Note: the PDK is modified. The flow below ran on IHP SG13G2 with a modified .lib file, in which the cells' delays, pin capacitances and power were randomly rescaled. The results are therefore not those of the original IHP SG13G2. The other PDK files (.lef, .gds, wire RC) are unchanged.

### src/rtl/uart_pkg.sv
// rtl/uart_pkg.sv - shared UART types, frame constants and baud helper
package uart_pkg;

    localparam int UART_DATA_BITS = 8;

    typedef enum logic [2:0] {
        IDLE,
        START,
        DATA,
        PARITY,
        STOP
    } uart_state_t;

    // Clocks per bit, truncated; the transmitter derives its bit timing the same way.
    function automatic int uart_bit_cnt(input int clk_freq, input int baud_rate);
        return clk_freq / baud_rate;
    endfunction

endpackage

### src/rtl/uart_rx_sync.sv
// rtl/uart_rx_sync.sv - two-flop synchroniser and falling-edge detector for the rx line
module uart_rx_sync (
    input  logic clk,
    input  logic rst,
    input  logic rx,
    output logic rx_sync,
    output logic rx_fall
);

    logic rx_s1;
    logic rx_s2;
    logic rx_s3;

    // Flops reset to the idle level so a line already low at reset release reads as a start edge.
    always_ff @(posedge clk or posedge rst) begin
        if (rst) begin
            rx_s1 <= 1'b1;
            rx_s2 <= 1'b1;
            rx_s3 <= 1'b1;
        end else begin
            rx_s1 <= rx;
            rx_s2 <= rx_s1;
            rx_s3 <= rx_s2;
        end
    end

    assign rx_sync = rx_s2;
    assign rx_fall = rx_s3 & ~rx_s2;

endmodule

### src/rtl/uart_rx_decode.sv
// rtl/uart_rx_decode.sv - UART receiver: start detect, mid-bit sampling, byte strobe; parity via UART_PARITY_EN
module uart_rx_decode
    import uart_pkg::*;
#(
    parameter int CLK_FREQ   = 50_000_000,
    parameter int BAUD_RATE  = 115200,
    parameter int BIT_CNT    = uart_bit_cnt(CLK_FREQ, BAUD_RATE),
    parameter int PARITY_ODD = 0
) (
    input  logic       clk,
    input  logic       rst,
    input  logic       uart_rx,
    output logic [7:0] data_out,
    output logic       data_out_flag,
    output logic       frame_err,
    output logic       parity_err,
    output logic       rx_busy
);

    localparam int                CNT_W     = $clog2(BIT_CNT);
    localparam logic [CNT_W-1:0] HALF_LAST = CNT_W'(BIT_CNT / 2 - 1);
    localparam logic [CNT_W-1:0] BIT_LAST  = CNT_W'(BIT_CNT - 1);
    localparam logic [2:0]       LAST_IDX  = 3'(UART_DATA_BITS - 1);

    generate
        if (BIT_CNT < 4) begin : g_bad_bit_cnt
            $error("uart_rx_decode: BIT_CNT must be at least 4");
        end
        if (PARITY_ODD != 0 && PARITY_ODD != 1) begin : g_bad_parity_odd
            $error("uart_rx_decode: PARITY_ODD must be 0 or 1");
        end
    endgenerate

    logic rx_s2;
    logic rx_fall;

    uart_rx_sync u_sync (
        .clk     (clk),
        .rst     (rst),
        .rx      (uart_rx),
        .rx_sync (rx_s2),
        .rx_fall (rx_fall)
    );

    uart_state_t               state_q,    state_d;
    logic [CNT_W-1:0]          baud_cnt_q, baud_cnt_d;
    logic [2:0]                bit_idx_q,  bit_idx_d;
    logic [UART_DATA_BITS-1:0] shift_q,    shift_d;
    logic [7:0]                data_q,     data_d;
    logic                      flag_q,     flag_d;
    logic                      ferr_q,     ferr_d;
`ifdef UART_PARITY_EN
    localparam logic PAR_SENSE = 1'(PARITY_ODD);
    logic                      par_bad_q,  par_bad_d;
    logic                      perr_q,     perr_d;
`endif

    always_ff @(posedge clk or posedge rst) begin
        if (rst) begin
            state_q    <= IDLE;
            baud_cnt_q <= '0;
            bit_idx_q  <= '0;
            shift_q    <= '0;
            data_q     <= '0;
            flag_q     <= 1'b0;
            ferr_q     <= 1'b0;
`ifdef UART_PARITY_EN
            par_bad_q  <= 1'b0;
            perr_q     <= 1'b0;
`endif
        end else begin
            state_q    <= state_d;
            baud_cnt_q <= baud_cnt_d;
            bit_idx_q  <= bit_idx_d;
            shift_q    <= shift_d;
            data_q     <= data_d;
            flag_q     <= flag_d;
            ferr_q     <= ferr_d;
`ifdef UART_PARITY_EN
            par_bad_q  <= par_bad_d;
            perr_q     <= perr_d;
`endif
        end
    end

    always_comb begin
        state_d    = state_q;
        baud_cnt_d = baud_cnt_q + 1'b1;
        bit_idx_d  = bit_idx_q;
        shift_d    = shift_q;
        data_d     = data_q;
        flag_d     = 1'b0;
        ferr_d     = 1'b0;
`ifdef UART_PARITY_EN
        par_bad_d  = par_bad_q;
        perr_d     = 1'b0;
`endif

        case (state_q)
            IDLE: begin
                baud_cnt_d = '0;
                bit_idx_d  = '0;
                if (rx_fall) begin
                    state_d = START;
                end
            end

            // Re-check the start bit at its centre; a high sample means the edge was a glitch.
            START: begin
                if (baud_cnt_q == HALF_LAST) begin
                    baud_cnt_d = '0;
                    state_d    = rx_s2 ? IDLE : DATA;
                end
            end

            DATA: begin
                if (baud_cnt_q == BIT_LAST) begin
                    baud_cnt_d = '0;
                    shift_d    = {rx_s2, shift_q[UART_DATA_BITS-1:1]};
                    bit_idx_d  = bit_idx_q + 3'd1;
                    if (bit_idx_q == LAST_IDX) begin
`ifdef UART_PARITY_EN
                        state_d = PARITY;
`else
                        state_d = STOP;
`endif
                    end
                end
            end

`ifdef UART_PARITY_EN
            PARITY: begin
                if (baud_cnt_q == BIT_LAST) begin
                    baud_cnt_d = '0;
                    par_bad_d  = rx_s2 ^ (^shift_q) ^ PAR_SENSE;
                    state_d    = STOP;
                end
            end
`endif

            // Leave for IDLE on the stop sample itself so a start bit right after is still caught.
            STOP: begin
                if (baud_cnt_q == BIT_LAST) begin
                    baud_cnt_d = '0;
                    state_d    = IDLE;
                    if (!rx_s2) begin
                        ferr_d = 1'b1;
`ifdef UART_PARITY_EN
                    end else if (par_bad_q) begin
                        perr_d = 1'b1;
`endif
                    end else begin
                        flag_d = 1'b1;
                        data_d = shift_q;
                    end
                end
            end

            default: begin
                state_d    = IDLE;
                baud_cnt_d = '0;
            end
        endcase
    end

    assign data_out      = data_q;
    assign data_out_flag = flag_q;
    assign frame_err     = ferr_q;
    assign rx_busy       = (state_q != IDLE);
`ifdef UART_PARITY_EN
    assign parity_err    = perr_q;
`else
    assign parity_err    = 1'b0;
`endif

endmodule

### config.mk
export PLATFORM = ihp-sg13g2
export DESIGN_NAME = uart_rx_decode
export DESIGN_NICKNAME = d
export VERILOG_FILES = /design/src/rtl/uart_pkg.sv /design/src/rtl/uart_rx_sync.sv /design/src/rtl/uart_rx_decode.sv
export SDC_FILE = /design/constraint.sdc
export NUM_CORES = 1
export LEC_CHECK = 0
export BUFFER_PORTS_ARGS = -buffer_cell sg13g2_buf_1
export CORE_MARGIN = 20
export CORE_UTILIZATION = 45
export CTS_CLUSTER_SIZE = 4
export DETAILED_ROUTE_END_ITERATION = 12
export GPL_TIMING_DRIVEN = 0
export LIB_FILES = /design/modified/sg13g2_stdcell_typ_1p20V_25C.lib
export PLACE_DENSITY = 0.72
export SKIP_CTS_REPAIR_TIMING = 1
export SLEW_MARGIN = 20
export SYNTH_ARGS = -nofsm -noshare
export SYNTH_HDL_FRONTEND = slang
export SYNTH_SLANG_ARGS = --single-unit
### constraint.sdc
create_clock -name clk -period 4.8 [get_ports clk]
set_input_delay 0.96 -clock clk [delete_from_list [all_inputs] [get_ports clk]]
set_output_delay 0.96 -clock clk [all_outputs]
set_load 0.02 [all_outputs]
### ihp-sg13g2_excerpts/config.mk
# Some lines of ihp-sg13g2/config.mk
# The design's config.mk overrides what is set with ?=.
export DONT_USE_CELLS += \
sg13g2_lgcp_1 \
sg13g2_sighold \
sg13g2_slgcp_1 \
sg13g2_dfrbp_2
export IO_PLACER_V ?= Metal2
export IO_PLACER_H ?= Metal3
export CORE_MARGIN ?= 17.5
export PLACE_DENSITY ?= 0.65
export MIN_ROUTING_LAYER    ?= Metal2
export MAX_ROUTING_LAYER    ?= Metal5
### ihp-sg13g2_excerpts/tech.lef
# Some lines of ihp-sg13g2/lef/sg13g2_tech.lef
LAYER Metal1
  TYPE ROUTING ;
  DIRECTION HORIZONTAL ;
  PITCH 0.42 ;
  WIDTH 0.16 ;
END Metal1
LAYER Metal2
  TYPE ROUTING ;
  DIRECTION VERTICAL ;
  PITCH 0.48 ;
  WIDTH 0.20 ;
END Metal2
LAYER Metal3
  TYPE ROUTING ;
  DIRECTION HORIZONTAL ;
  PITCH 0.42 ;
  WIDTH 0.20 ;
END Metal3
LAYER Metal4
  TYPE ROUTING ;
  DIRECTION VERTICAL ;
  PITCH 0.48 ;
  WIDTH 0.20 ;
END Metal4
LAYER Metal5
  TYPE ROUTING ;
  DIRECTION HORIZONTAL ;
  PITCH 0.42 ;
  WIDTH 0.20 ;
END Metal5
# Some lines of ihp-sg13g2/lef/sg13g2_stdcell.lef
SITE CoreSite
  CLASS CORE ;
  SIZE 0.48 BY 3.78 ;
END CoreSite
### ihp-sg13g2_excerpts/setRC.tcl
# Some lines of ihp-sg13g2/setRC.tcl
# Resistance in kohm and capacitance in pF, per um of wire. Final timing uses extracted values instead.
set_layer_rc -layer Metal2 -resistance 2.53519E-03 -capacitance 1.69121E-04
set_layer_rc -layer Metal3 -resistance 1.54329E-03 -capacitance 1.82832E-04
set_layer_rc -layer Metal4 -resistance 6.31424E-04 -capacitance 1.66454E-04
set_layer_rc -layer Metal5 -resistance 6.84051E-04 -capacitance 8.57431E-05
set_wire_rc -signal -resistance 2.07259E-03 -capacitance 1.73072E-04
set_wire_rc -clock -resistance 2.48603E-03 -capacitance 1.44812E-04
### ihp-sg13g2_excerpts/modified/cells.lib
/* modified .lib (not the original values) */
/* An excerpt, not the whole library; the values are the modified ones that the flow read. Cells:
   for some kinds of gate, the type with the most instances after synthesis (run 1). Some cells of
   the worst setup path after layout (run 1) are included. Some of that path's arcs have their delay
   table, with only the index points near the path's slews and loads. Further tables are examples,
   with their first few index points only. Other cells, attributes and tables are omitted. */
/* /design/modified/sg13g2_stdcell_typ_1p20V_25C.lib (modified) */
library (sg13g2_stdcell_typ_1p20V_25C) {
  delay_model : table_lookup;
  capacitive_load_unit (1,pf);
  leakage_power_unit : "1pW";
  time_unit : "1ns";
  voltage_unit : "1V";
  nom_voltage : 1.2;
  power_lut_template (POWER_7x7ds1) {
    variable_1 : input_transition_time;
    variable_2 : total_output_net_capacitance;
  }
  lu_table_template (TIMING_DELAY_7x7ds1) {
    variable_1 : input_net_transition;
    variable_2 : total_output_net_capacitance;
  }
  power_lut_template (passive_POWER_7x1ds1) {
    variable_1 : input_transition_time;
  }
  cell (sg13g2_a21oi_1) {
    area : 9.072;
    cell_leakage_power : 121.346;
    pin (Y) {
      direction : "output";
      function : "!((A1*A2)+B1)";
      timing () {
        related_pin : "A1";
        timing_sense : negative_unate;
        timing_type : combinational;
        cell_rise (TIMING_DELAY_7x7ds1) {
          index_1 ("0.0186, 0.0966, 0.174");
          index_2 ("0.001, 0.0234");
          values ( \
            "0.0778709, 0.296647", \
            "0.120595, 0.350529", \
            "0.143983, 0.39583" \
          );
        }
      }
      internal_power () {
        related_pin : "B1";
        rise_power (POWER_7x7ds1) {
          index_1 ("0.0186, 0.0966, 0.174");
          index_2 ("0.001, 0.0234");
          values ( \
            "0.00286621, 0.00343808", \
            "0.00279024, 0.00312001", \
            "0.00298706, 0.00302218" \
          );
        }
      }
    }
    pin (A1) {
      direction : "input";
      capacitance : 0.00201933;
    }
    pin (A2) {
      direction : "input";
      capacitance : 0.00204316;
    }
    pin (B1) {
      direction : "input";
      capacitance : 0.00192845;
    }
  }
  cell (sg13g2_and2_1) {
    area : 9.072;
    cell_leakage_power : 82.566;
    pin (X) {
      direction : "output";
      function : "(A*B)";
      timing () {
        related_pin : "A";
        timing_sense : positive_unate;
        timing_type : combinational;
        cell_rise (TIMING_DELAY_7x7ds1) {
          index_1 ("0.0186, 0.0966, 0.174");
          index_2 ("0.001, 0.0234");
          values ( \
            "0.124639, 0.253954", \
            "0.185156, 0.316301", \
            "0.224869, 0.357567" \
          );
        }
      }
    }
    pin (A) {
      direction : "input";
      capacitance : 0.00170352;
    }
    pin (B) {
      direction : "input";
      capacitance : 0.0016992;
    }
  }
  cell (sg13g2_buf_1) {
    area : 7.2576;
    cell_leakage_power : 114.73;
    pin (X) {
      direction : "output";
      function : "A";
      timing () {
        related_pin : "A";
        timing_sense : positive_unate;
        timing_type : combinational;
        cell_fall (TIMING_DELAY_7x7ds1) {
          index_1 ("0.0186, 0.0966, 0.174");
          index_2 ("0.001, 0.0234, 0.039");
          values ( \
            "0.06113, 0.125154, 0.165618", \
            "0.0991583, 0.164878, 0.205419", \
            "0.122288, 0.189618, 0.230286" \
          );
        }
      }
    }
    pin (A) {
      direction : "input";
      capacitance : 0.00196915;
    }
  }
  cell (sg13g2_dfrbpq_1) {
    area : 48.9888;
    cell_leakage_power : 418.623;
    pin (Q) {
      direction : "output";
      function : "IQ";
      timing () {
        related_pin : "CLK";
        timing_sense : non_unate;
        timing_type : rising_edge;
        cell_fall (TIMING_DELAY_7x7ds1) {
          index_1 ("0.0186, 0.0966");
          index_2 ("0.001, 0.0234");
          values ( \
            "0.25457, 0.345045", \
            "0.316625, 0.407307" \
          );
        }
      }
    }
    pin (CLK) {
      direction : "input";
      capacitance : 0.00224344;
      internal_power () {
        rise_power (passive_POWER_7x1ds1) {
          index_1 ("0.0186, 0.0966");
          values ( \
            "0.0119305, 0.0115133" \
          );
        }
      }
    }
    pin (D) {
      direction : "input";
      capacitance : 0.00114989;
    }
    pin (RESET_B) {
      direction : "input";
      capacitance : 0.00412019;
    }
    ff (IQ,IQN) {
      clear : "RESET_B'";
      clocked_on : "CLK";
      next_state : "D";
    }
  }
  cell (sg13g2_inv_1) {
    area : 5.4432;
    cell_leakage_power : 49.7725;
    pin (Y) {
      direction : "output";
      function : "!(A)";
      timing () {
        related_pin : "A";
        timing_sense : negative_unate;
        timing_type : combinational;
        cell_fall (TIMING_DELAY_7x7ds1) {
          index_1 ("0.0966, 0.174");
          index_2 ("0.001, 0.0234");
          values ( \
            "0.0611137, 0.181489", \
            "0.0776265, 0.233918" \
          );
        }
      }
    }
    pin (A) {
      direction : "input";
      capacitance : 0.00286745;
    }
  }
  cell (sg13g2_mux2_1) {
    area : 18.144;
    cell_leakage_power : 133.023;
    pin (X) {
      direction : "output";
      function : "(!S*A0)+(S*A1)";
      timing () {
        related_pin : "A0";
        timing_sense : positive_unate;
        timing_type : combinational;
        cell_rise (TIMING_DELAY_7x7ds1) {
          index_1 ("0.0186, 0.0966");
          index_2 ("0.001, 0.0234, 0.039");
          values ( \
            "0.122865, 0.232691, 0.301725", \
            "0.178094, 0.288438, 0.357622" \
          );
        }
      }
      internal_power () {
        related_pin : "S";
        rise_power (POWER_7x7ds1) {
          index_1 ("0.0186, 0.0966, 0.174");
          index_2 ("0.001, 0.0234");
          values ( \
            "0.00962138, 0.0100248", \
            "0.00952456, 0.00990753", \
            "0.00949148, 0.00979941" \
          );
        }
      }
    }
    pin (A0) {
      direction : "input";
      capacitance : 0.00230786;
    }
    pin (A1) {
      direction : "input";
      capacitance : 0.00239423;
    }
    pin (S) {
      direction : "input";
      capacitance : 0.00419176;
    }
  }
  cell (sg13g2_nand2_1) {
    area : 7.2576;
    cell_leakage_power : 88.5577;
    pin (Y) {
      direction : "output";
      function : "!(A*B)";
      timing () {
        related_pin : "A";
        timing_sense : negative_unate;
        timing_type : combinational;
        cell_rise (TIMING_DELAY_7x7ds1) {
          index_1 ("0.0186, 0.0966");
          index_2 ("0.001, 0.0234, 0.039");
          values ( \
            "0.0352129, 0.134633, 0.201649", \
            "0.0677437, 0.200745, 0.270151" \
          );
        }
      }
    }
    pin (A) {
      direction : "input";
      capacitance : 0.00253962;
    }
    pin (B) {
      direction : "input";
      capacitance : 0.00262075;
    }
  }
  cell (sg13g2_nor2_1) {
    area : 7.2576;
    cell_leakage_power : 42.291;
    pin (Y) {
      direction : "output";
      function : "!(A+B)";
      timing () {
        related_pin : "B";
        timing_sense : negative_unate;
        timing_type : combinational;
        cell_rise (TIMING_DELAY_7x7ds1) {
          index_1 ("0.0186, 0.0966");
          index_2 ("0.001, 0.0234");
          values ( \
            "0.0443046, 0.209855", \
            "0.0728979, 0.253985" \
          );
        }
      }
    }
    pin (A) {
      direction : "input";
      capacitance : 0.00237173;
    }
    pin (B) {
      direction : "input";
      capacitance : 0.00227687;
    }
  }
  cell (sg13g2_o21ai_1) {
    area : 9.072;
    cell_leakage_power : 117.775;
    pin (Y) {
      direction : "output";
      function : "!((A1+A2)*B1)";
      timing () {
        related_pin : "A1";
        timing_sense : negative_unate;
        timing_type : combinational;
        cell_rise (TIMING_DELAY_7x7ds1) {
          index_1 ("0.0186, 0.0966, 0.174");
          index_2 ("0.001, 0.0234, 0.039");
          values ( \
            "0.135688, 0.453963, 0.671898", \
            "0.193557, 0.519745, 0.738254", \
            "0.231185, 0.576043, 0.795352" \
          );
        }
      }
    }
    pin (A1) {
      direction : "input";
      capacitance : 0.00316926;
    }
    pin (A2) {
      direction : "input";
      capacitance : 0.00314016;
    }
    pin (B1) {
      direction : "input";
      capacitance : 0.00301705;
    }
  }
  cell (sg13g2_or2_1) {
    area : 9.072;
    cell_leakage_power : 72.3838;
    pin (X) {
      direction : "output";
      function : "(A+B)";
      timing () {
        related_pin : "A";
        timing_sense : positive_unate;
        timing_type : combinational;
        cell_fall (TIMING_DELAY_7x7ds1) {
          index_1 ("0.0186, 0.0966, 0.174, 0.3294");
          index_2 ("0.001, 0.0234, 0.039");
          values ( \
            "0.134456, 0.228195, 0.280436", \
            "0.177028, 0.271959, 0.324246", \
            "0.206763, 0.304135, 0.356823", \
            "0.249886, 0.352212, 0.40569" \
          );
        }
      }
    }
    pin (A) {
      direction : "input";
      capacitance : 0.00241938;
    }
    pin (B) {
      direction : "input";
      capacitance : 0.00225118;
    }
  }
  cell (sg13g2_tielo) {
    area : 7.2576;
    cell_leakage_power : 36.4442;
    pin (L_LO) {
      direction : "output";
      function : "0";
    }
  }
  cell (sg13g2_xor2_1) {
    area : 14.5152;
    cell_leakage_power : 109.042;
    pin (X) {
      direction : "output";
      function : "(A^B)";
      timing () {
        related_pin : "A";
        timing_sense : non_unate;
        timing_type : combinational;
        cell_rise (TIMING_DELAY_7x7ds1) {
          index_1 ("0.0186, 0.0966");
          index_2 ("0.001, 0.0234, 0.039");
          values ( \
            "0.087502, 0.284094, 0.418739", \
            "0.130136, 0.333413, 0.468496" \
          );
        }
      }
    }
    pin (A) {
      direction : "input";
      capacitance : 0.00505584;
    }
    pin (B) {
      direction : "input";
      capacitance : 0.00451934;
    }
  }
}
The following results are with the modified .lib, not the original.
# Word-level counts from Yosys, hierarchy flattened
# Cells that the tools add are included.
[classes] addsub=2 n_eq_ne=11 mux=18 bitwise=2 n_reduce_logical=8
[op_table] operator="3-bit 2-to-1 mux" n=6
[op_table] operator="9-bit 2-to-1 mux" n=2
[op_table] operator="9-bit one-hot mux with 2 select lines" n=1
[op_table] operator="3-bit one-hot mux with 4 select lines" n=1
[op_table] operator="2-bit != test (second input constant)" n=5
[op_table] operator="9-bit by 1-bit adder with 9-bit output (second input constant)" n=1
[op_table] operator="9-bit by 8-bit == test with 1-bit output (second input constant)" n=1
[op_table] operator="9-bit == test (second input constant)" n=1
[op_table] operator="3-bit == test (second input constant)" n=2
[op_table] operator="1-bit 2-to-1 mux" n=6
[op_table] operator="3-bit one-hot mux with 2 select lines" n=1
[op_table] operator="5-bit AND reduction" n=1
[op_table] operator="2-bit AND reduction" n=2
[op_table] operator="3-bit by 1-bit adder with 3-bit output (second input constant)" n=1
[op_table] operator="3-bit by 1-bit == test with 1-bit output (second input constant)" n=1
[op_table] operator="3-bit by 2-bit == test with 1-bit output (second input constant)" n=1
[op_table] operator="3-bit zero test" n=1
[op_table] operator="3-bit AND reduction" n=1
[op_table] operator="3-bit nonzero test" n=1
[op_table] operator="2-bit 2-to-1 mux" n=1
[op_table] operator="2-bit nonzero test" n=1
[op_table] operator="2-bit OR reduction" n=1
[op_table] operator="1-bit bitwise AND" n=1
[op_table] operator="1-bit NOT" n=1
[word_totals] reg_bits=36 input_bits=3

# Logic depth before layout (Yosys ltp)
# Gate-level depths: netlist (run 1).
[depth] ltp_word=4 ltp_mapped=6 ltp_nobuf=4

# Cells and area by module
# A second synthesis (run 1) with hierarchy kept.
[hier_totals] hier_cells=141 hier_area_um2=2899.4
[by_module_without_submodules] mod="uart_rx_decode" n_inst=1 cells_each=134 area_per_inst_um2=2723.4 seq_area_each_um2=1616.6
[by_module_without_submodules] mod="uart_rx_sync" n_inst=1 cells_each=7 area_per_inst_um2=176.0 seq_area_each_um2=147.0

# Worst setup path before layout (run 1)
# OpenSTA, ideal clock, no wires.
[synth_path] path_type="flip-flop to output port" startpoint="reg state_q[2]" endpoint="out rx_busy" arrival_time_ns=0.859 setup_slack_ns=2.981 stages_incl_launch_ff=5 path_buffers=1 cell_sequence="dfrbpq_1 > buf_1 > or2_1 > nor2_1 > inv_1"
[synth_between] elab_chain_cells=1
[synth_lines] item="from (decl)" line="uart_rx_decode.sv:45" text="uart_state_t state_q, state_d;"
[synth_lines] item="from (signal assigned)" line="uart_rx_decode.sv:72" text="state_q <= state_d;"
[synth_lines] item="3-bit nonzero test" line="uart_rx_decode.sv:169" text="assign rx_busy = (state_q != IDLE);"
[synth_lines] item="to (decl)" line="uart_rx_decode.sv:17" text="output logic rx_busy"
# No other way between the ends.

# Worst setup path after layout (run 1)
# Ends and elaborated chain as after synthesis.

# The excerpt's cells in the synthesized netlist (run 1)
[synth_cells_by_type] lib_cell="dfrbpq_1" n=36 total_area_um2=1763.6
[synth_cells_by_type] lib_cell="mux2_1" n=18 total_area_um2=326.6
[synth_cells_by_type] lib_cell="a21oi_1" n=11 total_area_um2=99.8
[synth_cells_by_type] lib_cell="nor2_1" n=10 total_area_um2=72.6
[synth_cells_by_type] lib_cell="nand2_1" n=9 total_area_um2=65.3
[synth_cells_by_type] lib_cell="inv_1" n=9 total_area_um2=49.0
[synth_cells_by_type] lib_cell="xor2_1" n=4 total_area_um2=58.1
[synth_cells_by_type] lib_cell="and2_1" n=3 total_area_um2=27.2
[synth_cells_by_type] lib_cell="o21ai_1" n=3 total_area_um2=27.2
[synth_cells_by_type] lib_cell="or2_1" n=3 total_area_um2=27.2
[synth_cells_by_type] lib_cell="buf_1" n=3 total_area_um2=21.8
[synth_cells_by_type] lib_cell="tielo" n=1 total_area_um2=7.3
[synth_cells_by_type] lib_cell="other types (15)" n=43 total_area_um2=478.9
[synth_cells_by_type] lib_cell="total" n=153 total_area_um2=3024.5

# Worst setup path after layout (run 1), arc by arc
# With extracted wires. A load is pins plus wire; the timer also models wire resistance, so a delay can differ from the table's value at that load.
[layout_launch] path_type="flip-flop to output port" launch_clk_at_ns=0.2513
[layout_arcs] lib_cell="dfrbpq_1" arc="CLK to Q" edge_in_out="rise to fall" wire_delay_in_ns=0.0000 input_transition_ns=0.0442 output_load_pF=0.0028 cell_delay_ns=0.2823
[layout_arcs] lib_cell="buf_1" arc="A to X" edge_in_out="fall to fall" wire_delay_in_ns=0.0000 input_transition_ns=0.0320 output_load_pF=0.0148 cell_delay_ns=0.1072
[layout_arcs] lib_cell="buf_1" arc="A to X" edge_in_out="fall to fall" wire_delay_in_ns=0.0002 input_transition_ns=0.0630 output_load_pF=0.0253 cell_delay_ns=0.1525
[layout_arcs] lib_cell="or2_1" arc="A to X" edge_in_out="fall to fall" wire_delay_in_ns=0.0001 input_transition_ns=0.0981 output_load_pF=0.0141 cell_delay_ns=0.2329
[layout_arcs] lib_cell="nor2_1" arc="B to Y" edge_in_out="fall to rise" wire_delay_in_ns=0.0001 input_transition_ns=0.0893 output_load_pF=0.0106 cell_delay_ns=0.1474
[layout_arcs] lib_cell="inv_1" arc="A to Y" edge_in_out="rise to fall" wire_delay_in_ns=0.0001 input_transition_ns=0.1388 output_load_pF=0.0037 cell_delay_ns=0.0868
[layout_arcs] lib_cell="buf_1" arc="A to X" edge_in_out="fall to fall" wire_delay_in_ns=0.0000 input_transition_ns=0.0589 output_load_pF=0.0228 cell_delay_ns=0.1436
[layout_path_end] arrival_time_ns=1.4048 t_required_ns=3.8400 setup_slack_ns=2.4352

The following results are with the modified .lib, not the original.
==> metrics.md, run 1 <==
| Metric | Value |
|---|---|
| CP max-delay cell | `dfrbpq_1` |
| CTS Sinks | `36` |
| Routed wire per std cell | `23.9 um` |
| Max-fanout violation count | `0` |
| Worst path arrival time | `1400 ps` |
| Initial antenna violation count | `0` |
| Predominant post-synthesis flop cell | `dfrbpq_1` |
| Crit path max fanout | `8` |
| Antenna cell count | `0` |
| First-pass GRT wire length | `7420 um` |
| Setup violators final | `0` |
| Port bufs | `13` |
| Netlist Area Pre-Place | `3020 um2` |
| I/O pin count | `15` |
| Fin Hold WS | `329 ps` |
| Reg2Reg Depth | `4` |
| #FFs+latches synth | `36` |
| Share of post-route cells with drive strength above 1 | `0.0904` |
| Tmin final | `2360 ps` |
| Maximum VDD drop | `1780 uV` |
| Final core occ | `0.543` |
| Post-Synthesis Cells | `153` |
| Max Slew Vio Count | `0` |
| CTS root buf | `buf_4` |
| Nets | `189` |
| Syn nets | `156` |
| CP max stage delay | `280 ps` |
| Critical path class | `reg2out` |
| Vias in the first global route | `1247` |
| Endpoint class of the critical path | `output pin` |
| Hold Crit Depth | `0` |
| Fmax | `423 MHz` |
| Residual DRC | `0` |
| ANT nets after route | `0` |
| Clock Skew | `4.26 ps` |
| Die Y | `122 um` |
| Synth warnings | `1` |
| Final Hold Fails | `0` |
| Initial core utilization | `0.490` |
| Worst Tran Pin Value | `483 ps` |
| Fin crit share | `0.493` |
| CP Cell Sequence | `buf_1 -> buf_1 -> or2_1 -> nor2_1 -> inv_1 -> buf_1` |
| Library cells used by synthesis | `27` |
| Placed cells | `175` |
| Pwr/cell area | `205 nW/um2` |
| Via count | `1153` |
| Placement Rows | `20` |
| Setup TNS | `0 ps` |
| RSZ-0062 raised after global routing | `false` |
| Register area share after synthesis | `0.583` |
| Max_slew headroom | `0.807` |
| Final wirelength | `4490 um` |
| TritonCTS clock tree | `built` |
| Die X | `122 um` |
| Leak | `0.127 uW` |
| Hpwl dp | `3450 um` |
| H-tree levels | `3` |
| CTS buffer count | `9` |
| Worst-Skew Late Latency | `250 ps` |
| Tap cells | `0` |
| Area grow syn2layout | `10.8%` |
| Placed cell areas | `3180 um2` |
| Run status | `finished, final reports clean` |
| Most used cell, CP | `buf_1` |
| Crit start category | `register` |
| Max-cap viol count | `0` |
| Layout Cells excl Fill | `188` |
| Mean Syn Cell Area | `19.8 um2` |
| CORE AREA | `6170 um2` |
| Die footprint | `14900 um2` |
| Clock transition at path regs | `40 ps` |
| Final Wtd Congestion | `0.479` |
| GRT Total Usage | `0.0467` |
| DRT Pass-1 Iters | `4` |
| Worst Hold Class | `reg2reg` |
| Post-Layout Inst Area | `3350 um2` |
| DRT iter0 DRCs | `68` |
| Max Root-Sink Buffers | `2` |
| Grt ovf | `0` |
| Largest net degree at the start of global routing | `9` |
| Critical Path RT | `3840 ps` |
| Via-to-Cell Ratio | `6.13` |
## area by class of cell
| cell class | count | area (um2) |
|---|---|---|
| fill | 348 | 2820 |
| sequential | 36 | 1760 |
| multi-input combinational | 100 | 1140 |
| clock buffer | 13 | 167 |
| timing repair buffer | 22 | 160 |
| buffer | 7 | 68.9 |
| inverter | 9 | 49.0 |
| tie | 1 | 7.26 |
## metrics by stage
step / setup slack (ps) / power (uW)
after global placement: 2220 / 534
after floorplan: 2610 / 522
after detailed placement: 2720 / 539
final: 2440 / 686
after CTS: 2410 / 690
after global routing: 2270 / 711
## placed cells by master, fill, tap and decap left out, types with 3 or more instances in the layout
master | netlist | final
a21o_1 | 4 | 4
a21oi_1 | 11 | 11
and2_1 | 3 | 3
buf_1 | 3 | 25
buf_2 | 2 | 6
buf_4 | 2 | 11
dfrbpq_1 | 36 | 36
inv_1 | 9 | 9
mux2_1 | 18 | 18
nand2_1 | 9 | 9
nand2b_1 | 7 | 7
nand3_1 | 6 | 6
nand4_1 | 4 | 4
nor2_1 | 10 | 10
nor4_1 | 5 | 5
o21ai_1 | 3 | 3
or2_1 | 3 | 3
xnor2_1 | 3 | 3
xor2_1 | 4 | 4
## Yosys cell counts, types with 3 or more instances
library cell  number  area [um2]
a21o_1             4        50.8
a21oi_1           11        99.8
and2_1             3        27.2
buf_1              3        21.8
dfrbpq_1          36        1760
inv_1              9        49.0
mux2_1            18         327
nand2_1            9        65.3
nand2b_1           7        63.5
nand3_1            6        54.4
nand4_1            4        43.5
nor2_1            10        72.6
nor4_1             5        54.4
o21ai_1            3        27.2
or2_1              3        27.2
xnor2_1            3        43.5
xor2_1             4        58.1
## critical path: cells and delay by family, from the launching register on
family	cells	cell delay, ps
AND/OR/NAND/NOR	2	380
buffers and inverters	4	490
flip-flops	1	280
## registers in the layout, summed over array words and instances, names as in the netlist
signal          flops
u_sync.rx_s1        1
data_out_flag       1
data_out            8
frame_err           1
bit_idx_q           3
baud_cnt_q          9
u_sync.rx_s3        1
u_sync.rx_sync      1
state_q             3
shift_q             8
## cell families after synthesis
group / Yosys count / share of synthesized area
other: 1 / 0.00240
AO/OA/AOI/OAI: 20 / 0.0660
flip-flops: 36 / 0.583
AND/OR/NAND/NOR: 55 / 0.168
XOR/XNOR: 7 / 0.0336
buffers and inverters: 16 / 0.0390
multiplexers: 18 / 0.108
## where the power goes
group,internal (uW),switching [uW],total (uW)
registers,467,15.8,483
logic,25.3,25.7,51.0
clock network,93.3,59.0,152
## metal layers
| layer | routed length [um] | up-vias | GRT usage |
|---|---|---|---|
| Metal4 | 56 | 0 | 0 |
| Metal5 | 0 | - | 0 |
| Metal2 | 2560 | 516 | 0.118 |
| Metal1 | - | 626 | - |
| Metal3 | 1870 | 11 | 0.0740 |
## final timing paths
path                                         startpoint                  endpoint  slack [ps]
worst max-delay path             state_q[2]$_DFFE_PP0P_                   rx_busy        2440
worst min-delay path             u_sync.rx_s1$_DFF_PP1_  u_sync.rx_sync$_DFF_PP1_         330
worst max register to register  baud_cnt_q[4]$_DFF_PP0_   baud_cnt_q[6]$_DFF_PP0_        2710
worst min register to register   u_sync.rx_s1$_DFF_PP1_  u_sync.rx_sync$_DFF_PP1_         330
max in group asynchronous                           rst    shift_q[6]$_DFFE_PP0P_        3040
min in group asynchronous                           rst       frame_err$_DFF_PP0_        1160
Power figures use the tool's default switching activity.
==> run 2: changes to the inputs <==
- PLACE_DENSITY: 0.72 -> 0.75
- clock period: 4.8 -> 2.05 ns (I/O delays scaled with it)
The following results are with the modified .lib, not the original.
==> metrics.md, run 2 (synthesis results as in run 1) <==
| Metric | Value |
|---|---|
| Run status | `finished, final reports clean` |
| DRT Pass-1 Iters | `4 (unchanged)` |
| Crit path max fanout | `8 (unchanged)` |
| Final Wtd Congestion | `0.473 (-1.4%)` |
| Crit start category | `register` |
| H-tree levels | `3 (unchanged)` |
| Share of post-route cells with drive strength above 1 | `0.106 (+0.0154)` |
| Endpoint class of the critical path | `register` |
| Setup violators final | `0 (unchanged)` |
| Die Y | `122 um (unchanged)` |
| Residual DRC | `0 (unchanged)` |
| Max_slew headroom | `0.837 (+0.0303)` |
| Tmin final | `1930 ps` |
| TritonCTS clock tree | `built` |
| First-pass GRT wire length | `7470 um (+0.67%)` |
| Worst Hold Class | `in2reg` |
| Worst setup margin | `117 ps (-2320 ps)` |
| Port bufs | `13 (unchanged)` |
| DRT iter0 DRCs | `143 (+110%)` |
| Die footprint | `14900 um2 (unchanged)` |
| Leak | `0.128 uW (+0.42%)` |
| Worst path arrival time | `1980 ps (+580 ps)` |
| ANT nets after route | `0 (unchanged)` |
| RSZ-0062 raised after global routing | `false` |
| Clock transition at path regs | `40 ps (about the same)` |
| Initial antenna violation count | `0 (unchanged)` |
| Initial core utilization | `0.490 (unchanged)` |
| Final wirelength | `4420 um (-1.4%)` |
| Hpwl dp | `3340 um (-3.1%)` |
| Pre-CTS WS | `-18.5 ps (-2740 ps)` |
| Max Slew Vio Count | `0 (unchanged)` |
| Most common cell after layout, fill and taps aside | `dfrbpq_1` |
| Filler cells | `338 (-2.9%)` |
| Fin crit share | `0.943` |
| CP Cell Sequence | `nand2_2 -> nor4_2 -> nand3_1 -> buf_4 -> buf_1 -> mux2_1` |
| Worst-Skew Late Latency | `250 ps (about the same)` |
| Placement Rows | `20 (unchanged)` |
| Vias in the first global route | `1259 (+0.96%)` |
| Grt ovf | `0 (unchanged)` |
| CP max stage delay | `410 ps (+130 ps)` |
| Via count | `1199 (+4.0%)` |
| Max-fanout violation count | `0 (unchanged)` |
| Multi-input logic area | `1150 um2 (+1.3%)` |
| Via-to-Cell Ratio | `6.34 (+3.4%)` |
| CTS buffer count | `9 (unchanged)` |
| Total chip power | `1610 uW (+130%)` |
| CTS Sinks | `36 (unchanged)` |
| Final Hold Fails | `0 (unchanged)` |
| Fmax | `517 MHz` |
| Routed wire per std cell | `23.4 um (-2.0%)` |
| Pwr/cell area | `477 nW/um2 (+130%)` |
| Clock Skew | `3.64 ps (-0.619 ps)` |
| Largest net degree at the start of global routing | `9 (unchanged)` |
| GRT Total Usage | `0.0458 (-0.000917)` |
| Critical path class | `reg2reg` |
| Largest Register | `baud_cnt_q` |
| CORE AREA | `6170 um2 (unchanged)` |
| Leading cell types in the layout, fill and taps excluded | `dfrbpq_1, buf_1, mux2_1, buf_4, a21oi_1` |
| Max-cap viol count | `0 (unchanged)` |
| Maximum VDD drop | `2670 uV (+50%)` |
| Worst Tran Pin Value | `407 ps (-76.0 ps)` |
| Tap cells | `0 (unchanged)` |
| CP max-delay cell | `dfrbpq_1` |
| I/O pin count | `15 (unchanged)` |
| Critical Path RT | `2100 ps (-1740 ps)` |
| Antenna cell count | `0 (unchanged)` |
| Number of flip-flops in the largest register | `9 (unchanged)` |
| Die X | `122 um (unchanged)` |
| Nets | `190 (+0.53%)` |
| CTS root buf | `buf_4` |
| Register Area | `1760 um2 (unchanged)` |
| Max Root-Sink Buffers | `2 (unchanged)` |
| Area grow syn2layout | `11.6%` |
run 2: changes by cell type in the layout (fill, tap and decap cells not counted), sizes merged:
cell  change
buf       +1
run 2: worst paths after layout:
path                                       endpoint  cells past startpoint  slack, ps                    start
min                          u_sync.rx_s1$_DFF_PP1_                      2        310                  uart_rx
max                          shift_q[6]$_DFFE_PP0P_                      6        120  baud_cnt_q[4]$_DFF_PP0_
min reg2reg                u_sync.rx_sync$_DFF_PP1_                      0        330   u_sync.rx_s1$_DFF_PP1_
max reg2reg                  shift_q[6]$_DFFE_PP0P_                      6        120  baud_cnt_q[4]$_DFF_PP0_
min in group asynchronous    shift_q[5]$_DFFE_PP0P_                      3        730                      rst
max in group asynchronous    state_q[2]$_DFFE_PP0P_                      4        980                      rst
run 2: critical path: cells and delay by family, from the launching register on:
kind / cells / cell delay [ps]
AND/OR/NAND/NOR: 3 / 710
flip-flops: 1 / 410
buffers and inverters: 2 / 320
multiplexers: 1 / 290
run 2: power by group:
group / internal (uW) / switching, uW
Sequential: 1090 / 39.2
Clock: 218 / 140
Combinational: 60.3 / 58.8
run 2: area by class of cell:
class                           instances  area share
Buffer                                  7      0.0204
Clock buffer                           13      0.0495
Inverter                                9      0.0145
Multi-Input combinational cell        100       0.341
Sequential cell                        36       0.523
Tie cell                                1     0.00215
Timing Repair Buffer                   23      0.0500
run 2: per-layer routing:
metal / share of wire / wire [um] / global-route usage
Metal4: 0.026 / 116 / 0
Metal3: 0.43 / 1910 / 0.0698
Metal2: 0.54 / 2400 / 0.119
Metal5: 0 / 0 / 0
run 2: stage by stage:
step	cell area, um2	hold WS, ps	std cells	TNS, ps	util
3_3_place_gp	3120	307	166	0	0.506
3_5_place_dp	3180	316	175	-72.4	0.516
4_1_cts	3350	303	188	-347	0.543
5_1_grt	3370	296	189	0	0.547
6_report	3370	306	189	0	0.547
2_1_floorplan	3020	306	153	0	-
==> run 3: changes to the inputs <==
- PLACE_DENSITY: 0.75 -> 0.71
- TNS_END_PERCENT: unset -> 50
The following results are with the modified .lib, not the original.
==> metrics.md, run 3 (synthesis results as in run 1) <==
| Metric | Value |
|---|---|
| Run status | `finished, final reports clean` |
| Tmin final | `1880 ps (-56.2 ps)` |
| Placement Rows | `20 (unchanged)` |
| Setup violators final | `0 (unchanged)` |
| Post-Layout Inst Area | `3380 um2 (about the same)` |
| Worst Hold Class | `in2reg` |
| Max Root-Sink Buffers | `2 (unchanged)` |
| DRT Pass-1 Iters | `4 (unchanged)` |
| Fmax | `533 MHz (+3.0%)` |
| Worst setup margin | `174 ps (+56.2 ps)` |
| Die Y | `122 um (unchanged)` |
| DRT iter0 DRCs | `61 (-57%)` |
| CTS buffer count | `9 (unchanged)` |
| Tap cells | `0 (unchanged)` |
| Critical Path RT | `2070 ps (-30 ps)` |
| Share of post-route cells with drive strength above 1 | `0.111 (+0.00529)` |
| Worst reg2reg path endpoint | `baud_cnt_q[1]$_DFF_PP0_` |
| Worst Tran Pin Value | `417 ps (+9.16 ps)` |
| Routed wire per std cell | `24.3 um (+3.8%)` |
| Via-to-Cell Ratio | `6.40 (+0.83%)` |
| Largest Register | `baud_cnt_q` |
| Leak | `0.128 uW (about the same)` |
| Crit start category | `register` |
| Worst path arrival time | `1900 ps (-80 ps)` |
| Hold Crit Depth | `2 (unchanged)` |
| Die footprint | `14900 um2 (unchanged)` |
| CTS Sinks | `36 (unchanged)` |
| Pwr/cell area | `476 nW/um2 (-0.17%)` |
| Combinational Power Share | `0.074 (about the same)` |
| Clock transition at path regs | `40 ps (about the same)` |
| Max-cap viol count | `0 (unchanged)` |
| First-pass GRT wire length | `7340 um (-1.7%)` |
| Clk pwr share | `0.222 (about the same)` |
| Worst Hold Launch | `uart_rx` |
| GRT Total Usage | `0.0467 (+0.000917)` |
| P_sw | `236 uW (-0.78%)` |
| Nets | `190 (unchanged)` |
| Final Hold Fails | `0 (unchanged)` |
| Maximum VDD drop | `3920 uV (+47%)` |
| CORE AREA | `6170 um2 (unchanged)` |
| Max_slew headroom | `0.834 (-0.00365)` |
| Fin Hold WS | `296 ps (-9.79 ps)` |
| Worst-Skew Late Latency | `260 ps (about the same)` |
| Die X | `122 um (unchanged)` |
| Most common cell after layout, fill and taps aside | `dfrbpq_1` |
| Endpoint class of the critical path | `register` |
| Pre-CTS WS | `-40.8 ps (-22.3 ps)` |
| Antenna cell count | `0 (unchanged)` |
| R2R Setup Slk | `170 ps (+60 ps)` |
| Crit path max fanout | `7 (-1)` |
| Switching portion of total power | `0.147 (-0.000980)` |
| ANT nets after route | `0 (unchanged)` |
| Max-fanout violation count | `0 (unchanged)` |
| Placed cell areas | `3180 um2 (unchanged)` |
| P_int | `1370 uW (unchanged)` |
| Worst flop-to-flop path startpoint | `baud_cnt_q[5]$_DFF_PP0_` |
| I/O pin count | `15 (unchanged)` |
| Reg power frac | `0.703 (about the same)` |
| CTS root buf | `buf_4` |
| Number of flip-flops in the largest register | `9 (unchanged)` |
| Final wirelength | `4590 um (+3.8%)` |
| Hpwl dp | `3490 um (+4.4%)` |
| End of the worst hold path | `u_sync.rx_s1$_DFF_PP1_` |
| Grt ovf | `0 (unchanged)` |
| Largest net degree at the start of global routing | `9 (unchanged)` |
| Area grow syn2layout | `11.6% (about the same)` |
| Residual DRC | `0 (unchanged)` |
| Max Slew Vio Count | `0 (unchanged)` |
| Vias in the first global route | `1235 (-1.9%)` |
| Via count | `1209 (+0.83%)` |
| Initial antenna violation count | `0 (unchanged)` |
| Port bufs | `13 (unchanged)` |
| Reg2Reg Depth | `4 (-2)` |
| Final Wtd Congestion | `0.474 (+0.25%)` |
| Total chip power | `1610 uW (-0.11%)` |
| TritonCTS clock tree | `built` |
| Initial core utilization | `0.490 (unchanged)` |
| Critical path class | `reg2reg` |
| H-tree levels | `3 (unchanged)` |
| Fin crit share | `0.915 (-0.0274)` |
| Leading cell types in the layout, fill and taps excluded | `dfrbpq_1, buf_1, mux2_1, buf_4, a21oi_1` |
| Clock Skew | `4.96 ps (+1.32 ps)` |
## run 3: how the worst max path moves through the flow
stage | startpoint | end | slack (ps)
6_report | baud_cnt_q[5]$_DFF_PP0_ | baud_cnt_q[1]$_DFF_PP0_ | 170
5_1_grt | baud_cnt_q[5]$_DFF_PP0_ | baud_cnt_q[1]$_DFF_PP0_ | -10
3_3_place_gp | rst | bit_idx_q[1]$_DFFE_PP0P_ | 30
4_1_cts | baud_cnt_q[4]$_DFF_PP0_ | baud_cnt_q[6]$_DFF_PP0_ | -50
2_1_floorplan | rst | baud_cnt_q[0]$_DFF_PP0_ | 410
3_5_place_dp | baud_cnt_q[4]$_DFF_PP0_ | baud_cnt_q[6]$_DFF_PP0_ | -40
## run 3: cell type report
type                            count  area, um2
Fill cell                         334       2790
Sequential cell                    36       1760
Timing Repair Buffer               23        171
Inverter                            9       49.0
Tie cell                            1       7.26
Clock buffer                       13        167
Multi-Input combinational cell    100       1150
Buffer                              7       68.9
## run 3: critical path, stage by stage, from the launching register on
cell	delay, ps
dfrbpq_1	440
nand2b_1	220
nor4_1	380
a21o_1	420
a21oi_1	180
## run 3: power groups by stage
stage	clock network, uW	logic, uW	registers, uW
floorplan	0	89.9	1130
global placement	0	108	1140
detailed placement	0	114	1140
CTS	368	117	1130
global route	396	135	1130
finish	357	120	1130
## run 3: per-stage QoR
step	TNS (ps)	instances	util
detailed placement	-51.3	175	0.516
global route	-10.8	189	0.547
CTS	-265	188	0.543
global placement	0	166	0.506
floorplan	0	153	-
finish	0	189	0.547
## run 3: layer usage
metal / vias up / track usage / wire (um)
Metal5: - / 0 / 0
Metal4: 0 / 0 / 115
Metal3: 30 / 0.0735 / 2010
Metal2: 553 / 0.119 / 2470
Metal1: 626 / - / -
